===== src/rtl/decode_writeback.sv =====
// Y86-64 SEQ decode/write-back: 15x64 register file, src/dst decode, status FSM, retire counter.
// Latency: reads combinational (0 cycles); writes, status and counter update on the next posedge.
// Backpressure: none; one instruction per cycle. Optional WB_BYPASS_EN forwards valM/valE to reads.
module decode_writeback #(
    parameter int NREG  = 15,
    parameter int CNT_W = 32
) (
    input  logic             clock,
    input  logic             reset,
    input  logic [3:0]       icode,
    input  logic [3:0]       rA,
    input  logic [3:0]       rB,
    input  logic             cnd,
    input  logic [1:0]       stat_in,
    input  logic [63:0]      valE,
    input  logic [63:0]      valM,
    output logic [63:0]      valA,
    output logic [63:0]      valB,
    output logic [1:0]       stat,
    output logic             halted,
    output logic [CNT_W-1:0] retired
);

    localparam logic [3:0] RNONE   = 4'hF;
    localparam logic [3:0] RSP     = 4'h4;
    localparam logic [3:0] I_HALT  = 4'h0;
    localparam logic [3:0] I_CMOV  = 4'h2;
    localparam logic [3:0] I_IRMOV = 4'h3;
    localparam logic [3:0] I_RMMOV = 4'h4;
    localparam logic [3:0] I_MRMOV = 4'h5;
    localparam logic [3:0] I_OP    = 4'h6;
    localparam logic [3:0] I_CALL  = 4'h8;
    localparam logic [3:0] I_RET   = 4'h9;
    localparam logic [3:0] I_PUSH  = 4'hA;
    localparam logic [3:0] I_POP   = 4'hB;

    localparam logic [1:0] S_INS = 2'd0;
    localparam logic [1:0] S_AOK = 2'd1;
    localparam logic [1:0] S_HLT = 2'd2;

    typedef enum logic [0:0] {RUN = 1'b0, HALTED = 1'b1} state_t;

    state_t      state;
    logic [63:0] regs [NREG];
    logic [3:0]  srcA, srcB, dstE, dstM;
    logic        legal, commit, wrE, wrM;
    logic [63:0] rfA, rfB;

    always_comb begin
        srcA = RNONE;
        srcB = RNONE;
        dstE = RNONE;
        dstM = RNONE;
        case (icode)
            I_CMOV:  begin srcA = rA; dstE = cnd ? rB : RNONE; end
            I_IRMOV: dstE = rB;
            I_RMMOV: begin srcA = rA; srcB = rB; end
            I_MRMOV: begin srcB = rB; dstM = rA; end
            I_OP:    begin srcA = rA; srcB = rB; dstE = rB; end
            I_CALL:  begin srcB = RSP; dstE = RSP; end
            I_RET:   begin srcA = RSP; srcB = RSP; dstE = RSP; end
            I_PUSH:  begin srcA = rA; srcB = RSP; dstE = RSP; end
            I_POP:   begin srcA = RSP; srcB = RSP; dstE = RSP; dstM = rA; end
            default: ;
        endcase
    end

    assign legal  = (icode <= I_POP);
    assign commit = (state == RUN) && (stat_in == S_AOK) && legal;
    assign wrE    = commit && (dstE != RNONE);
    assign wrM    = commit && (dstM != RNONE);

    assign rfA = (srcA == RNONE) ? 64'd0 : regs[srcA];
    assign rfB = (srcB == RNONE) ? 64'd0 : regs[srcB];

`ifdef WB_BYPASS_EN
    // M port has priority, matching the write-back ordering below.
    always_comb begin
        valA = rfA;
        valB = rfB;
        if (srcA != RNONE) begin
            if (wrM && srcA == dstM)      valA = valM;
            else if (wrE && srcA == dstE) valA = valE;
        end
        if (srcB != RNONE) begin
            if (wrM && srcB == dstM)      valB = valM;
            else if (wrE && srcB == dstE) valB = valE;
        end
    end
`else
    assign valA = rfA;
    assign valB = rfB;
`endif

    always_ff @(posedge clock) begin
        if (reset) begin
            for (int i = 0; i < NREG; i++) regs[i] <= 64'd0;
            state   <= RUN;
            stat    <= S_AOK;
            halted  <= 1'b0;
            retired <= '0;
        end else if (state == RUN) begin
            if (wrE) regs[dstE] <= valE;
            // Second assignment wins when dstE == dstM (popq %rsp).
            if (wrM) regs[dstM] <= valM;
            if (stat_in != S_AOK) begin
                state  <= HALTED;
                halted <= 1'b1;
                stat   <= stat_in;
            end else if (!legal) begin
                state  <= HALTED;
                halted <= 1'b1;
                stat   <= S_INS;
            end else begin
                retired <= retired + CNT_W'(1);
                if (icode == I_HALT) begin
                    state  <= HALTED;
                    halted <= 1'b1;
                    stat   <= S_HLT;
                end
            end
        end
    end

endmodule


===== config.mk =====
export PLATFORM = ihp-sg13g2
export DESIGN_NAME = decode_writeback
export DESIGN_NICKNAME = d
export VERILOG_FILES = /design/src/rtl/decode_writeback.sv
export SDC_FILE = /design/constraint.sdc
export NUM_CORES = 2
export LEC_CHECK = 0
export BUFFER_PORTS_ARGS = -buffer_cell sg13g2_buf_4
export CAP_MARGIN = 20
export CELL_PAD_IN_SITES_DETAIL_PLACEMENT = 1
export CELL_PAD_IN_SITES_GLOBAL_PLACEMENT = 1
export CORE_MARGIN = 20
export CORE_UTILIZATION = 32
export DETAILED_ROUTE_END_ITERATION = 10
export PLACE_DENSITY_LB_ADDON = 0.1
export RECOVER_POWER = 25
export SETUP_SLACK_MARGIN = 0.05
export SYNTH_ARGS = -nofsm -noshare
export SYNTH_HDL_FRONTEND = slang
export SYNTH_SLANG_ARGS = --single-unit

===== constraint.sdc =====
create_clock -name clock -period 1.7 [get_ports clock]
set_input_delay 0 -clock clock [delete_from_list [all_inputs] [get_ports clock]]
set_output_delay 0 -clock clock [all_outputs]
set_load 0.05 [all_outputs]

## After elaboration in Yosys (flattened, before gate mapping)

Memory sizes are Yosys's and may differ from the RTL's.
Index checks and enable logic that the tools add are counted.

- Memory bits (writable): 960
- Memories: 1
- Input bits: 145
- Word-level logic and storage cells: 73
- Register bits: 36
- Memory bits (read-only): 0
- Bits in latches: 0
- Output and inout port bits: 163

- Bitwise logic cells: 2
- Equal/unequal tests: 16
- Mux-type cells: 33
- Magnitude comparators: 1
- Div/mod/pow operators: 0
- Reductions and logical operators: 15
- Add/sub/neg operators: 1
- Multipliers: 0
- Shift-type cells: 0

Memories:

| name | words | bits a word | read ports | clocked after Yosys merged registers in | write ports | RTL line | text |
|---|---|---|---|---|---|---|---|
| regs | 15 | 64 | 2 | 0 | 15 | 44 | `logic [63:0] regs [NREG];` |

Operators with widths:

| kind | count |
|---|---|
| $mux 64 | 4 |
| $reduce_or 64->1 | 2 |
| $add 32x1->32 const B | 1 |
| $eq 4x4->1 const B | 6 |
| $mux 1 | 19 |
| $mux 4 | 4 |
| $pmux 4 s2 | 2 |
| $eq 4x3->1 const B | 3 |
| $pmux 4 s3 | 1 |
| $eq 4x2->1 const B | 2 |
| $ne 4x4->1 const B | 2 |
| $reduce_or 4->1 | 2 |
| $mux 2 | 3 |
| $reduce_or 2->1 | 3 |
| $le 4x4->1 const B | 1 |
| $logic_and 1x1->1 | 4 |
| $logic_not 4->1 | 1 |
| $ne 3x1->1 const B | 1 |
| $reduce_and 3->1 | 1 |
| $reduce_or 3->1 | 1 |
| $eq 2x1->1 const B | 1 |
| $ne 2x1->1 const B | 1 |
| $not 1->1 | 2 |
| $reduce_and 2->1 | 1 |

## Longest topological paths before layout

- Depth in word-level cells: 11
- Mapped depth: 13
- Depth with buffers taken out: 6

## Worst setup path before layout

No wires, ideal clock.

- Path type: input -> output
- From: input port icode[3]
- To: output port valA[62]
- Slack: 0.027 ns
- Cell stages on the path: 10
- Buffers on the path: 5
- Data arrival time: 1.673 ns
- Data required time: 1.700 ns
- Cells stage by stage: buf_4 > buf_4 > nor2b_1 > buf_4 > o21ai_1 > buf_2 > buf_4 > mux4_1 > and2_1 > nor4_1

- Longest elaborated chain between the ends: 5
- Elaborated cells between the ends (all ways): 12
- Classes of those cells: 7 x eq/ne; 2 x mux; 2 x reduce/logical; 1 x memory

RTL lines:

| what | RTL line | text |
|---|---|---|
| start: declaration | 10 | `input logic [3:0] icode,` |
| $eq 4x4->1, or another cell as far along | 54 | `case (icode)` |
| $reduce_or 4->1 (no line) / $reduce_or 2->1 (equally long branches) | - |  |
| $pmux 4 s2 (*) | 54 |  |
| $mem_v2 15x64 / $eq 4x4->1 (equally long branches) | - |  |
| $mux 64 (*) | 73 | `assign rfA = (srcA == RNONE) ? 64'd0 : regs[srcA];` |
| end: declaration | 17 | `output logic [63:0] valA,` |

Mark *: on every way between the ends. The rest lies on a longest branch, timed or not.

==> impl_metrics.toml <==
[route]
final_routed_wire_length_divided_by_cell_count_microns = 45.0
routed_wl_microns = 451000
routed_via_density = 6.52
routed-via-count = 65340
drt.antenna.violating_nets = 0
detail_route.drc_violations = 0
detail_route.iter0.violations = 4284
dr.pass1.iters = 5

[critical_path]
cp_cell_sequence = "nor2_2, nand4_1, buf_8, buf_1, nor4_2, buf_2, buf_8, and2_2, buf_8, buf_16, a22oi_1, o21ai_1"
crit_fanout = 8
timing.critical_path.required_ns = 2.02
cp_common_cell = "sg13g2_buf_8"
critPathBufInv = 6
arrival_ns = 2.03
timing.critical_path.slowest_stage_cell = "sg13g2_and2_2"
crit_path_end_kind = "register"
cpLargestDelayFamily = "buffers and inverters"
crit_type = "reg -> reg"
critical_path_s_largest_stage_delay_ns = 0.19
timing.critical_path.from_type = "register"

[timing]
period_share_pct = 101
finalSetupViolations = 5
maxSlewHeadroom_pct = 86.0
hold_ws_ns = 0.139
rsz0062_at_grt = "yes"
setup_tns_ns = -0.0264
max_fanout_violation_count = 1
max_clock_freq_mhz = 584
final_period_minus_worst_setup_slack_ns = 1.71
final_hold_viol_count = 0
fin_worst_skew_ns = 0.0113
worst_slack_ns = -0.0113
slew_violations = 0
worst_slew_pin_slew_ns = 0.350

[layout]
nNetsFinal = 10172
final_core_utilization_pct = 43.5
diodes = 0
final_cells = 10029
fraction_of_layout_cells_with_a_size_suffix_above_1_pct = 17.7
area_growth_pct = 35.1
ff_latch_area_sq_mm = 0.0489
area_used_by_multi_input_combinational_logic_sq_mm = 0.0515
fillCellCount = 24648

[synthesis]
synthesis.instances = 7565
synth_top_cells_by_area = "sg13g2_dfrbpq_1 42%, sg13g2_a22oi_1 12%, sg13g2_o21ai_1 9.0%, sg13g2_mux2_1 5.1%, sg13g2_inv_1 3.7%"
synth_seq_cells = 996
syn_area_per_cell_sq_um = 15.5
syn_area_sq_mm = 0.117
synth-seq-area-share_pct = 41.7
synth_top_area_share_pct = 41.7
synth.largest_area_cell = "sg13g2_dfrbpq_1"
ys_dominant_reg_cell = "sg13g2_dfrbpq_1"
synth.cells.most_frequent = "1276 x sg13g2_a22oi_1, 1160 x sg13g2_o21ai_1, 996 x sg13g2_dfrbpq_1"
ys.warnings.count = 2
netlist-cell-type-count = 40
yosys.cell_count.top_type = "sg13g2_a22oi_1"

[pwr]
maximum_vdd_ir_drop_v = 0.0176
pd_cells_mw_per_mm2 = 397
p_leak_nw = 13300

[clock_network]
cts_clock_pin_slew_for_the_worst_setup_and_hold_paths_ns = 0.02
htree_num_levels = 5
clockRootBuffer = "sg13g2_buf_16"
clock_net_sink_count = 996
insertion_delay_ns = 0.45
clock_tree.buffer_depth = 4
cts-buffers-inserted = 174
tritoncts = "done"

[global_routing]
initial_antenna_violation_count = 6
grt_start_max_net_pins = 17
grt_pass1_wl_microns = 616000
overall_overflow_remaining_after_global_route = 0
grt_usage_pct = 13.4
via_count_of_the_first_global_routing_pass = 66725

[outcome]
violated_checks = "max-fanout violations, negative setup slack"
outcome = "finished, violations left"

[worst_hold_path]
holdCritPathClass = "in -> reg"

[floorplanning]
die_height_microns = 644
num_io_pins = 308
num_rows = 159
tapcell.inserted = 0
floorplan.initialDensity_pct = 32.2
design.die.area_sq_mm = 0.415
die_w_microns = 644
fp.coreArea_sq_mm = 0.363

[job]
maxCapViolations = 0

[placed_design]
hpwl_microns = 359000
post-place-cells = 9499
io_buffers = 307
worst_setup_slack_before_clock_tree_synthesis_ns = -0.440
finalWeightedCongestion = 0.517
logic make-up (layout without fill, tap and decap cells):
kind of cell | Yosys count | count (layout) | synth area share, %
muxes | 392 | 392 | 7.20
AOI/OAI and AO/OA | 2976 | 2976 | 25.8
buffers and inverters | 1784 | 3253 | 14.6
and+or+nand+nor | 1392 | 1392 | 10.3
DFF | 996 | 996 | 41.7
other | 1 | 996 | 0.00621
xor gates and xnor gates | 24 | 24 | 0.298
state kept, by name, summed over array words and instances, names as in the netlist:
signal,flops
halted,1
regs,960
retired,32
stat,2
state,1
worst register-to-register path, stage by stage (launching register included):
cell,delay (ns)
sg13g2_dfrbpq_2,0.18
sg13g2_nor2_2,0.05
sg13g2_nand4_1,0.14
sg13g2_buf_8,0.14
sg13g2_buf_1,0.08
sg13g2_nor4_2,0.09
sg13g2_buf_2,0.16
sg13g2_buf_8,0.10
sg13g2_and2_2,0.19
sg13g2_buf_8,0.14
sg13g2_buf_16,0.09
sg13g2_a22oi_1,0.13
sg13g2_o21ai_1,0.08
per-layer routing:
metal   vias to the layer above  routed length [microns]  global-route usage [%]
Metal5                        -                      494                 0.00565
Metal2                    31806                   216000                    29.8
Metal4                       39                    16800                   0.570
Metal3                     1953                   218000                    23.9
Metal1                    31542                        -                       -
cell type report:
cell class,count,area share [%]
clock buffers,177,5.08
clock inverters,1,0.00689
inverters,790,2.73
multi-input cells,4784,32.6
flip-flops and latches,996,30.9
tie cells,996,4.58
repair buffers,2285,24.0
power by group:
part	total, mW	internal [mW]	switching, mW
logic	7.25	3.07	4.18
registers	31.9	31.8	0.0323
clock network	23.7	15.2	8.46
layout by cell type, fill, tap and decap left out, types with 398 or more instances in the layout:
| cell type | n |
|---|---|
| sg13g2_a22oi_1 | 1276 |
| sg13g2_o21ai_1 | 1160 |
| sg13g2_tiehi | 996 |
| sg13g2_dfrbpq_1 | 961 |
| sg13g2_inv_1 | 780 |
| sg13g2_buf_1 | 708 |
| sg13g2_nand2_1 | 504 |
| sg13g2_buf_8 | 464 |
| sg13g2_buf_16 | 409 |
| sg13g2_buf_4 | 398 |
per-stage QoR:
stage	power, mW	area (sq um)
final	62.8	158000
after global routing	64.2	158000
after CTS	62.4	152000
after detailed placement	38.5	140000
after global placement	38.5	140000
after floorplan	35.3	124000
what timing repair did:
item                                    4_1_cts  5_1_grt
hold buffers                                167        0
gates resized for setup                     189      467
setup buffers                                64      130
hold endpoints to repair                    988        0
pin swaps                                   114      141
endpoints found under the setup margin      951      975
path summary, 6_finish.rpt:
check	slack [ns]	depth (start not counted)	start	end
worst max-delay path	-0.01	12	state$_SDFF_PP0_	regs[3][9]$_DFFE_PP_
worst min-delay path	0.14	4	valM[33]	regs[4][33]$_DFFE_PP_
worst max register to register	-0.01	12	state$_SDFF_PP0_	regs[3][9]$_DFFE_PP_
worst min register to register	0.30	2	regs[5][57]$_DFFE_PP_	regs[5][57]$_DFFE_PP_
(Power assumes the default switching activity.)
